$ cat config.mk
export PLATFORM = ihp-sg13g2
export DESIGN_NAME = bf16_norm_round
export DESIGN_NICKNAME = d
export VERILOG_FILES = /design/src/rtl/bf16_norm_round.sv
export SDC_FILE = /design/constraint.sdc
export NUM_CORES = 1
export LEC_CHECK = 0
export ABC_AREA = 1
export BUFFER_PORTS_ARGS = -buffer_cell sg13g2_buf_4
export CAP_MARGIN = 5
export CORE_ASPECT_RATIO = 2
export CORE_MARGIN = 20
export CORE_UTILIZATION = 60
export DETAILED_ROUTE_END_ITERATION = 16
export PLACE_DENSITY = 0.83
export SYNTH_ARGS = -nofsm -noshare
export SYNTH_HDL_FRONTEND = slang
export SYNTH_SLANG_ARGS = --single-unit
$ cat constraint.sdc
create_clock -name clk -period 5.42 [get_ports clk]
set_input_delay 0.271 -clock clk [delete_from_list [all_inputs] [get_ports clk]]
set_output_delay 0.271 -clock clk [all_outputs]
set_load 0.03 [all_outputs]
$ cat src/rtl/bf16_norm_round.sv
// bfloat16 normalise/round stage: LZC-driven shift, exponent adjust, RNE rounding,
// saturate/flush range handling. Two-stage valid/ready pipeline.

module lzc #(
  parameter int unsigned W  = 16,
  parameter int unsigned CW = $clog2(W) + 1
) (
  input  logic [W-1:0]  in_i,
  output logic [CW-1:0] cnt_o
);
  // Highest set bit wins because later iterations overwrite earlier ones.
  always_comb begin
    cnt_o = CW'(W);
    for (int i = 0; i < W; i++) begin
      if (in_i[i]) cnt_o = CW'(W - 1 - i);
    end
  end
endmodule

module bf16_norm_round #(
  parameter int unsigned MANT_W = 12,
  parameter int unsigned LZC_W  = 16
) (
  input  logic              clk,
  input  logic              nreset,
  input  logic              valid_i,
  output logic              ready_o,
  input  logic              sign_i,
  input  logic [7:0]        exp_i,
  input  logic [MANT_W-1:0] mant_i,
  output logic              valid_o,
  input  logic              ready_i,
  output logic [15:0]       res_o,
  output logic              overflow_o,
  output logic              underflow_o,
  output logic              inexact_o
);
  localparam int unsigned PAD_W = LZC_W - MANT_W;
  localparam int unsigned CW    = $clog2(LZC_W) + 1;
  localparam int unsigned EW    = 10;

  logic              init_q, init_d;
  logic              s1_valid_q, s1_valid_d;
  logic              s1_sign_q, s1_sign_d;
  logic [7:0]        s1_exp_q, s1_exp_d;
  logic [MANT_W-1:0] s1_mant_q, s1_mant_d;
  logic [CW-1:0]     s1_cnt_q, s1_cnt_d;
  logic              valid_q, valid_d;
  logic [15:0]       res_q, res_d;
  logic              ovf_q, ovf_d;
  logic              unf_q, unf_d;
  logic              inx_q, inx_d;

  logic          s1_adv, s2_adv, in_fire;
  logic [CW-1:0] lzc_cnt;
  logic [9:0]    norm;
  logic [EW-1:0] e_pre, e_rnd;
  logic          inc, co;
  logic [6:0]    frac;
  logic [15:0]   s2_res;
  logic          s2_ovf, s2_unf, s2_inx;

  lzc #(.W(LZC_W), .CW(CW)) u_lzc (
    .in_i  ({mant_i, {PAD_W{1'b0}}}),
    .cnt_o (lzc_cnt)
  );

  assign s2_adv  = !valid_q || ready_i;
  assign s1_adv  = !s1_valid_q || s2_adv;
  assign ready_o = init_q && s1_adv;
  assign in_fire = valid_i && ready_o;

  // Normalise (norm[9:3] = frac, norm[2] = G, norm[1:0] = R/S), round, range-check.
  always_comb begin
    norm  = '0;
    e_pre = '0;
    if (s1_cnt_q == '0) begin
      norm  = {s1_mant_q[10:2], s1_mant_q[1] | s1_mant_q[0]};
      e_pre = {2'b00, s1_exp_q} + EW'(1);
    end else begin
      norm  = 10'(s1_mant_q << (s1_cnt_q - CW'(1)));
      e_pre = {2'b00, s1_exp_q} + EW'(1) - EW'(s1_cnt_q);
    end
    inc       = norm[2] & (norm[1] | norm[0] | norm[3]);
    {co, frac} = {1'b0, norm[9:3]} + 8'(inc);
    e_rnd     = e_pre + EW'(co);
    s2_res    = {s1_sign_q, e_rnd[7:0], frac};
    s2_ovf    = 1'b0;
    s2_unf    = 1'b0;
    s2_inx    = |norm[2:0];
    if (s1_cnt_q >= CW'(12)) begin
      s2_res = 16'h0000;
      s2_inx = 1'b0;
    end else if ($signed(e_rnd) >= $signed(EW'(255))) begin
      s2_res = {s1_sign_q, 8'hFF, 7'h00};
      s2_ovf = 1'b1;
      s2_inx = 1'b1;
    end else if ($signed(e_rnd) <= $signed(EW'(0))) begin
      s2_res = {s1_sign_q, 15'h0000};
      s2_unf = 1'b1;
      s2_inx = 1'b1;
    end
  end

  always_comb begin
    init_d     = 1'b1;
    s1_valid_d = s1_valid_q;
    s1_sign_d  = s1_sign_q;
    s1_exp_d   = s1_exp_q;
    s1_mant_d  = s1_mant_q;
    s1_cnt_d   = s1_cnt_q;
    valid_d    = valid_q;
    res_d      = res_q;
    ovf_d      = ovf_q;
    unf_d      = unf_q;
    inx_d      = inx_q;
    if (s1_adv) begin
      s1_valid_d = in_fire;
      if (in_fire) begin
        s1_sign_d = sign_i;
        s1_exp_d  = exp_i;
        s1_mant_d = mant_i;
        s1_cnt_d  = lzc_cnt;
      end
    end
    if (s2_adv) begin
      valid_d = s1_valid_q;
      if (s1_valid_q) begin
        res_d = s2_res;
        ovf_d = s2_ovf;
        unf_d = s2_unf;
        inx_d = s2_inx;
      end
    end
  end

  always_ff @(posedge clk or negedge nreset) begin
    if (!nreset) begin
      init_q     <= 1'b0;
      s1_valid_q <= 1'b0;
      s1_sign_q  <= 1'b0;
      s1_exp_q   <= '0;
      s1_mant_q  <= '0;
      s1_cnt_q   <= '0;
      valid_q    <= 1'b0;
      res_q      <= '0;
      ovf_q      <= 1'b0;
      unf_q      <= 1'b0;
      inx_q      <= 1'b0;
    end else begin
      init_q     <= init_d;
      s1_valid_q <= s1_valid_d;
      s1_sign_q  <= s1_sign_d;
      s1_exp_q   <= s1_exp_d;
      s1_mant_q  <= s1_mant_d;
      s1_cnt_q   <= s1_cnt_d;
      valid_q    <= valid_d;
      res_q      <= res_d;
      ovf_q      <= ovf_d;
      unf_q      <= unf_d;
      inx_q      <= inx_d;
    end
  end

  assign valid_o     = valid_q;
  assign res_o       = res_q;
  assign overflow_o  = ovf_q;
  assign underflow_o = unf_q;
  assign inexact_o   = inx_q;
endmodule
# ---- Word-level counts from Yosys, hierarchy flattened
# Index checks and enable logic that the tools add are counted.
dict set report word_totals {
  ram_bits 0
  latchBits 0
  register_bits 48
  out_inout_bits 21
  rom_bits 0
  memories 0
}
dict set report op_classes {
  n_reduce_logical 10
  shift 1
  eq_ne 0
  bitwise_logic 4
  addsub 5
  muxes 25
  div 0
  mul 0
  order_cmp 3
}
# op n
set ops {}
lappend ops {{5-bit two-way mux} 12}
lappend ops {{15-bit two-way mux} 2}
lappend ops {{10-bit two-way mux} 2}
lappend ops {{16-bit two-way mux} 1}
lappend ops {{12-bit by 5-bit left shift with 10-bit output} 1}
lappend ops {{10-bit by 1-bit adder with 10-bit output} 1}
lappend ops {{10-bit by 9-bit >= comparator with 1-bit output, second input constant} 1}
lappend ops {{10-bit by 1-bit less-or-equal comparator with 1-bit output, second input constant} 1}
lappend ops {{9-bit by 5-bit subtractor with 10-bit output} 1}
lappend ops {{8-bit by 1-bit adder with 9-bit output, second input constant} 1}
lappend ops {{7-bit by 1-bit adder with 8-bit output} 1}
lappend ops {{1-bit two-way mux} 8}
lappend ops {{5-bit by 4-bit >= comparator with 1-bit output, second input constant} 1}
lappend ops {{5-bit zero test} 1}
lappend ops {{5-bit by 1-bit subtractor with 5-bit output, second input constant} 1}
lappend ops {{2-bit AND reduction} 2}
lappend ops {{1-bit bitwise OR} 3}
lappend ops {{3-bit OR reduction} 1}
lappend ops {{1-bit logical AND} 2}
lappend ops {{1-bit zero test} 2}
lappend ops {{1-bit logical OR} 2}
lappend ops {{1-bit bitwise AND} 1}

# ---- Depth between registers and ports, before layout
# Gate-level depths: netlist of run 1.
dict set report logic_depth {
  depth_word 12
  ltp_mapped 25
  mapped_depth_nobuf 24
}

# ---- Cells and area by module
# A second synthesis of run 1 with hierarchy kept.
dict set report hier_totals {
  hier_cells 503
  hier_area_um2 6112.6
}
# mod instances area_per_inst_um2 cells_each seq_area_each_um2
set modules_own_cells {}
lappend modules_own_cells {bf16_norm_round 1 5686.3 453 2302.5}
lappend modules_own_cells {lzc 1 426.4 50 0.0}

# ---- Worst setup path before layout of run 1
# Ideal clock, no wire load.
dict set report synth_timing {
  path_type {flip-flop to flip-flop}
  start {reg s1_cnt_q[1]}
  end {reg res_q[0], in the netlist res_o[0]}
  arrival_ps 2272
  setup_ps 130
  stages_incl_launch_ff 20
  synth_period_minus_slack_ps 2402
  setup_slack_ps 3018
  n_path_buf 1
  path_cell_list {dfrbpq_1 > buf_8 > xnor2_1 > nand2_1 > nand2_1 > nor2_1 > nor2b_1 > nor2_2 > nand3_1 > nor3_2 > nand4_1 > nor3_2 > nand3_1 > nor3_2 > nand3_1 > nand2_2 > nand2_2 > nor2_2 > nand2_1 > o21ai_1}
}
dict set report synth_via {
  elab_chain_cells 12
}
# item line
set synth_lines {}
lappend synth_lines {{start: declaration} 47} ;# logic [CW-1:0] s1_cnt_q, s1_cnt_d;
lappend synth_lines {{start signal: assignment} 156} ;# s1_cnt_q <= s1_cnt_d;
lappend synth_lines {{5-bit by 1-bit subtractor with 5-bit output} 81} ;# norm = 10'(s1_mant_q << (s1_cnt_q - CW'(1)));
lappend synth_lines {{12-bit by 5-bit left shift with 10-bit output} 81}
lappend synth_lines {{10-bit two-way mux} 77} ;# if (s1_cnt_q == '0) begin
lappend synth_lines {{1-bit bitwise OR (2 in series)} 84} ;# inc = norm[2] & (norm[1] | norm[0] | norm[3]);
lappend synth_lines {{1-bit bitwise AND} 84}
lappend synth_lines {{7-bit by 1-bit adder with 8-bit output} 85} ;# {co, frac} = {1'b0, norm[9:3]} + 8'(inc);
lappend synth_lines {{10-bit by 1-bit adder with 10-bit output} 86} ;# e_rnd = e_pre + EW'(co);
lappend synth_lines {{10-bit by 1-bit less-or-equal comparator with 1-bit output} 98} ;# end else if ($signed(e_rnd) <= $signed(EW'(0))) begin
lappend synth_lines {{15-bit two-way mux} 98}
lappend synth_lines {{15-bit two-way mux} 94} ;# end else if ($signed(e_rnd) >= $signed(EW'(255))) begin
lappend synth_lines {{16-bit two-way mux (*)} 91} ;# if (s1_cnt_q >= CW'(12)) begin
lappend synth_lines {{end signal: assignment} 158} ;# res_q <= res_d;
lappend synth_lines {{end: declaration} 49} ;# logic [15:0] res_q, res_d;
# Mark *: on every way between the ends. The rest lies on a longest branch, timed or not.
# A chain may end at the register's enable or synchronous reset.

# ---- Worst setup path after layout of run 1
dict set report layout_timing {
  start {reg s1_cnt_q[0]}
  end {reg res_q[2], in the netlist res_o[2]}
}
# Same word-level chain as after synthesis.

==> impl_results.md, run 1 <==
* Core footprint at between 9000 and 10,000 µm²
* Syn nets at between 500 and 600
* Worst Setup EP: res_o[2]$_DFFE_PN0P_
* Compound-cell area share of the yosys netlist at ~11%
* Post_cts resized at 0
* Clk buf depth at 2
* CTS Buf Count at 9
* Critical Path Sink Type: register
* CTS tree: done
* Leak at between 200 and 250 nW
* Filler cells at 509
* Worst Setup SP: s1_cnt_q[0]$_DFFE_PN0P_
* Final Setup Violations at 0
* RePlAce Congestion at approximately 0.5
* DRC errors left at 0
* Worst-path clk slew at 40 ps
* Diodes inserted at 0
* Register area share after synthesis at between 30% and 40%
* Yosys warnings at 1
* Crit-path cells: buf_1 > buf_1 > inv_2 > nand2_1 > nand2_1 > nand2_1 > nand2_1 > nor2_1 > nor2b_1 > nor2_2 > nand3_1 > nor3_2 > nand4_1 > nor3_2 > nand3_1 > nor3_2 > nand3_1 > nand2_2 > nand2_2 > nor2_2 > nand2_1 > o21ai_1
* Min cycle time layout at about 3200 ps
* CP Depth at 22
* Max VDD drop at 2820 µV
* PortBufs at 45
* Most common library cell in the layout ignoring fill and taps: nand2_1
* H-tree Lvls at 3
* Fin. Hold Viols at 0
* Worst reg-to-reg setup slack at about 2300 ps
* RR Endpoint: res_o[2]$_DFFE_PN0P_
* #FFs+latches synth at between 40 and 50
* Fin cells at about 540
* Crit Path Category: reg2reg
* Worst slew margin at about nine tenths
* Buf/Inv on CP at 3
* Critical path required time at between 5000 and 6000 ps
* Post-Synthesis Cells at 477
* Tightest Pin Transition at just under 300 ps
* Layout cell share with drive strength beyond 1 at approximately an eighth
* Worst-skew pair later-pin latency at roughly 230 ps
* RR Startpoint: s1_cnt_q[0]$_DFFE_PN0P_
* Site Rows at 36
* Drt pass-1 iters at 4
* CP Max Fanout at 8
* Yosys cell types at 29
* Die width at 110 µm
* Delay-heaviest family, CP: simple AND/OR/NAND/NOR gates
* Vias per cell at ~5.6
* Initial detailed-routing violation count at between 150 and 200
* Clock tree root driver cell: buf_4
* Synthesized area per cell at between 10 and 15 µm²
* Max-fanout violation count at 0
* Max Fclk at 316 MHz
* Pin count of the biggest net entering global routing at 9
* Detailed Place HPWL at ~8.9 mm
* Worst Setup Start Kind: register
* Largest family of logic cells by synthesized area: simple AND/OR/NAND/NOR gates
* Xor and xnor area share after synthesis at roughly 4.2%
* CP max-delay cell: nand3_1
* Nets at between 500 and 600
* Initial antenna violation count at 0
* RSZ-0062 raised after global routing: false
* First-pass GRT wire length at between 15 and 20 mm
* MaxCap Viol Count at 0
* Status: finished clean
* Fin crit share at approximately three fifths
* Slowest stage delay, CP at between 200 and 300 ps
* Arrival time of the worst setup path at roughly 3300 ps
* TAP cells at 0
* Mux cell area share after synthesis at less than 1%
* R2R cell count at 22
* Max Slew Vio Count at 0
* Gr usage total at between 7 and 8%
* Pwr/cell area at between 150 and 200 nW/µm²
* Final ANT Viol Nets at 0
* Cell mode on critical path: nand2_1
* Boundary Pins at 46
* Vias in the first global route at about 2,800
* Most frequent cells in the layout: 126 x nand2_1, 71 x inv_1, 54 x buf_4
* Effective utilization at floorplan at 62.0%
* Wire per inst at 18.9 µm
* CTS Hold Bufs at 0
* Clock skew at roughly 4.5 ps
* Die Ht at roughly 180 µm
* Post-CTS Setup Bufs at 0
* Worst Hold Class: in2reg
* Post-layout util at a little over two thirds
* GRT Residual Overflow at 0
* Die Area at a little under 20,000 µm²
* Post-Syn Area at 5870 µm²
* DRT Wirelength at between 10 and 15 mm
* Via count at slightly above 3,000
* Placed cells at 531
* Clk sink count at 47
* Final setup TNS at 0 ps
* Simple-gate portion of the synthesized area at 35.1%
* Growth of design area from synthesis to finish at 13.8%
[logic make-up (layout without fill, tap and decap cells)]
family,Yosys count,in the layout
buf+inv,84,148
flops,47,47
other cells,1,1
xor+xnor,17,17
mux,3,3
compound gates,72,72
simple gates,253,253
[state kept, by name, indices dropped and copies added, names as in the netlist]
register	cells
valid_o	1
res_o	16
overflow_o	1
init_q	1
s1_cnt_q	5
s1_sign_q	1
s1_valid_q	1
inexact_o	1
s1_exp_q	8
s1_mant_q	11
underflow_o	1
[cells in the mapped netlist]
library cell	count	share of area, %
nand2_1	126	16
inv_1	70	6.5
dfrbpq_1	47	39
o21ai_1	41	6.3
nor2_1	40	4.9
nand3_1	33	5.1
a21oi_1	26	4.0
nor3_1	11	1.7
xnor2_1	11	2.7
nor2b_1	9	1.4
buf_1	7	0.87
nand2b_1	7	1.1
nand2_2	6	1.1
xor2_1	6	1.5
nor2_2	5	0.93
nand3b_1	4	0.87
nand4_1	4	0.74
a22oi_1	3	0.55
and2_1	3	0.46
mux2_1	3	0.93
nor3_2	3	0.83
a21o_1	2	0.43
buf_2	2	0.31
buf_8	2	0.80
nor4_1	2	0.37
buf_4	1	0.25
inv_2	1	0.12
inv_4	1	0.19
tiehi	1	0.12
[power by group]
group	switching (mW)	internal [mW]
sequential	0.0310	0.572
clock	0.0679	0.0614
combinational	0.254	0.176
total	0.353	0.809
[routing by layer]
| layer | up-vias | global-route usage [%] | routed length (µm) |
|---|---|---|---|
| Metal1 | 1673 | - | - |
| Metal2 | 1265 | 23.5 | 6040 |
| Metal3 | 107 | 8.64 | 3370 |
| Metal4 | 0 | 0.730 | 808 |
| Metal5 | - | 0 | 0 |
[metrics by stage]
| step | setup WS [ps] | area [µm²] | power, mW | hold WS, ps |
|---|---|---|---|---|
| CTS | 2280 | 6680 | 1.17 | 196 |
| floorplan | 3020 | 5870 | 0.900 | 268 |
| finish | 2250 | 6680 | 1.16 | 209 |
| global route | 1830 | 6680 | 1.23 | 184 |
| detailed placement | 2300 | 6540 | 1.04 | 288 |
| global placement | 2500 | 6540 | 1.03 | 279 |
[worst min-delay path by stage]
stage	from	to	cells past startpoint
5_1_grt	exp_i[7]	s1_exp_q[7]$_DFFE_PN0P_	3
6_report	exp_i[7]	s1_exp_q[7]$_DFFE_PN0P_	3
3_5_place_dp	res_o[8]$_DFFE_PN0P_	res_o[8]$_DFFE_PN0P_	2
2_1_floorplan	s1_mant_q[10]$_DFFE_PN0P_	s1_mant_q[10]$_DFFE_PN0P_	2
3_3_place_gp	s1_mant_q[3]$_DFFE_PN0P_	s1_mant_q[3]$_DFFE_PN0P_	2
4_1_cts	exp_i[7]	s1_exp_q[7]$_DFFE_PN0P_	3
[tightest hold or removal path: cells and delay by family]
| kind | cells | cell delay [ps] |
|---|---|---|
| buffers and inverters | 1 | 60 |
| AND/OR/NAND/NOR | 1 | 60 |
| AO/OA/AOI/OAI | 1 | 30 |
[cell type report]
cell class	instances	area, µm²	share of cell area (%)
multi-input cells	345	3030	45.3
flip-flops and latches	47	2300	34.5
repair buffers	66	806	12.1
inverters	72	399	5.98
clock buffers	9	131	1.96
tie cells	1	7.26	0.109
clock inverters	1	5.44	0.0815
Note: power is estimated with default switching activity, not from simulation.
==> run 2: changes to the inputs <==
--- a/config.mk
+++ b/config.mk
@@ -10,9 +10,9 @@
 export CAP_MARGIN = 5
 export CORE_ASPECT_RATIO = 2
 export CORE_MARGIN = 20
-export CORE_UTILIZATION = 60
+export CORE_UTILIZATION = 53
 export DETAILED_ROUTE_END_ITERATION = 16
-export PLACE_DENSITY = 0.83
+export PLACE_DENSITY = 0.78
 export SYNTH_ARGS = -nofsm -noshare
 export SYNTH_HDL_FRONTEND = slang
 export SYNTH_SLANG_ARGS = --single-unit
==> constraint.sdc (replaced) <==
create_clock -name clk -period 2.6 [get_ports clk]
set_input_delay 0.13 -clock clk [delete_from_list [all_inputs] [get_ports clk]]
set_output_delay 0.13 -clock clk [all_outputs]
set_load 0.03 [all_outputs]
==> run 2 against run 1 <==
  * Register-to-register slack worse by 2200 ps
  * Highest routed layer unchanged
  * First-iteration DRC count up 17%
  * Hold slack got worse by 82 ps
  * Worst setup slack worse by 2200 ps
  * Wire length is 8.1% higher
  * Critical path depth down 1
==> impl_results.md, run 2 (synthesis gave the netlist of run 1 again) <==
* Clock tree root driver cell: buf_8
* Layout cell share with drive strength beyond 1 at 18.6%
* Max VDD drop at 5740 µV
* Drt pass-1 iters at 5
* Post-Place Setup Slack at roughly 93 ps
* Fin. Hold Viols at 0
* CP max-delay cell: dfrbpq_2
* Worst Setup SP: s1_cnt_q[0]$_DFFE_PN0P_
* Max-fanout violation count at 0
* Boundary Pins at 46
* Growth of design area from synthesis to finish at 20.7%
* Wire per inst at ~20 µm
* Die Area at approximately 22,000 µm²
* Initial antenna violation count at 0
* CTS Hold Bufs at 0
* H-tree Lvls at 3
* Diodes inserted at 0
* CTS tree: done
* Vias per cell at approximately 5.7
* Worst Setup Start Kind: register
* Max Slew Vio Count at 0
* First-pass GRT wire length at roughly 17 mm
* MaxCap Viol Count at 0
* Detailed Place HPWL at 9.11 mm
* Die width at 114 µm
* DRC errors left at 0
* Hold Startpoint: exp_i[3]
* Cell mode on critical path: nand2_2
* Max Fclk at around 390 MHz
* Worst-skew pair later-pin latency at 180 ps
* RR Startpoint: s1_cnt_q[0]$_DFFE_PN0P_
* Arrival time of the worst setup path at between 2000 and 3000 ps
* TAP cells at 0
* Via count at roughly 3,200
* Clk buf depth at 2
* Core footprint at 10,600 µm²
* Min cycle time layout at between 2000 and 3000 ps
* Pwr/cell area at about 380 nW/µm²
* Pin count of the biggest net entering global routing at 9
* Most common library cell in the layout ignoring fill and taps: nand2_1
* Site Rows at 38
* Max reg flops at 16
* GRT Residual Overflow at 0
* RePlAce Congestion at between 0.4 and 0.5
* PortBufs at 45
* DRT Wirelength at between 10 and 15 mm
* Critical path required time at around 2700 ps
* Final Power at between 2 and 3 mW
* CP Max Fanout at 8
* Crit Path Category: reg2reg
* Status: finished clean
* Slowest stage delay, CP at 240 ps
* Die Ht at around 190 µm
* Clk sink count at 47
* Tightest Pin Transition at roughly 270 ps
* RSZ-0062 raised after global routing: true
* Vias in the first global route at 2,821
* Worst Hold Class: in2reg
* CTS Buf Count at 9
* Fin crit share at between 90% and 100%
* Most frequent cells in the layout: 110 x nand2_1, 70 x inv_1, 47 x buf_4
* Worst slew margin at 89.1%
* Worst-path clk slew at roughly 30 ps
* Final ANT Viol Nets at 0
* Leak at about 250 nW
* Initial detailed-routing violation count at about 200
* Critical Path Sink Type: register
* Setup ws final at between 10 and 15 ps
* Clock skew at around 3.2 ps
* Final Setup Violations at 0
* Crit-path cells: xor2_1 > buf_2 > nand2_1 > nand2_2 > nor2_1 > nor2b_2 > nor2_2 > nand3_1 > nor3_2 > nand4_1 > nor3_2 > nand3_1 > nor3_2 > buf_1 > nand2_2 > nand2_2 > nand2_2 > nand2_2 > nand2_2 > buf_1 > a21oi_1
* Gr usage total at around 7.2%
* Nets at between 500 and 600
* Effective utilization at floorplan at between 50% and 60%
[run 2: cell count changes in the layout (fill, tap and decap cells not counted), moves of 7 or more]
cell,before,now
buf_1,21,34
buf_8,0,11
nand2_2,6,22
buf_4,54,47
buf_2,0,7
nand2_1,126,110
[run 2: worst paths after layout]
path / end / slack [ps] / depth (start not counted)
max: overflow_o$_DFFE_PN0P_ / 10 / 21
min: s1_exp_q[3]$_DFFE_PN0P_ / 130 / 3
max reg2reg: overflow_o$_DFFE_PN0P_ / 10 / 21
min reg2reg: res_o[14]$_DFFE_PN0P_ / 290 / 2
max in group asynchronous: s1_exp_q[0]$_DFFE_PN0P_ / 1740 / 4
min in group asynchronous: res_o[9]$_DFFE_PN0P_ / 150 / 1
[run 2: area by class of cell]
type                       count  area [µm²]
inverter                      72         405
clock inverter                 1        5.44
timing repair buffer          90        1040
clock buffer                   9         212
multi-input combinational    345        3100
fill                         592        3540
tie                            1        7.26
sequential                    47        2310
[run 2: routing by layer]
layer,global-route usage (%),vias up,wire (µm)
Metal1,-,1726,-
Metal2,20.8,1376,6670
Metal3,8.95,113,3690
Metal4,0,0,690
Metal5,0,-,0
[run 2: worst max-delay path, delay by kind of cell (launching register included)]
family	cells	cell delay, ps
AO/OA/AOI/OAI	1	60
XOR/XNOR	1	140
buffers and inverters	3	340
flip-flops	1	240
AND/OR/NAND/NOR	16	1670
[run 2: metrics by stage]
step | instance area (µm²) | utilization, % | cells | setup TNS [ps] | hold slack, ps
after global placement | 6620 | 62.3 | 541 | 0 | 279
after global routing | 7080 | 66.7 | 565 | -2380 | 114
after floorplan | 5870 | - | 477 | 0 | 227
after CTS | 6830 | 64.4 | 551 | 0 | 115
final | 7080 | 66.7 | 565 | 0 | 128
after detailed placement | 6620 | 62.3 | 541 | 0 | 283
[run 2: what timing repair did]
| item | in CTS | in global routing |
|---|---|---|
| hold endpoints to repair | 0 | 0 |
| endpoints found under the setup margin | 0 | 18 |
| setup buffers | 0 | 14 |
| gates resized for setup | 0 | 33 |
[run 2: power breakdown]
group	internal, mW	switching (mW)	total, mW
logic	0.409	0.556	0.965
registers	1.20	0.0696	1.27
clock network	0.255	0.170	0.425
total	1.86	0.795	2.66
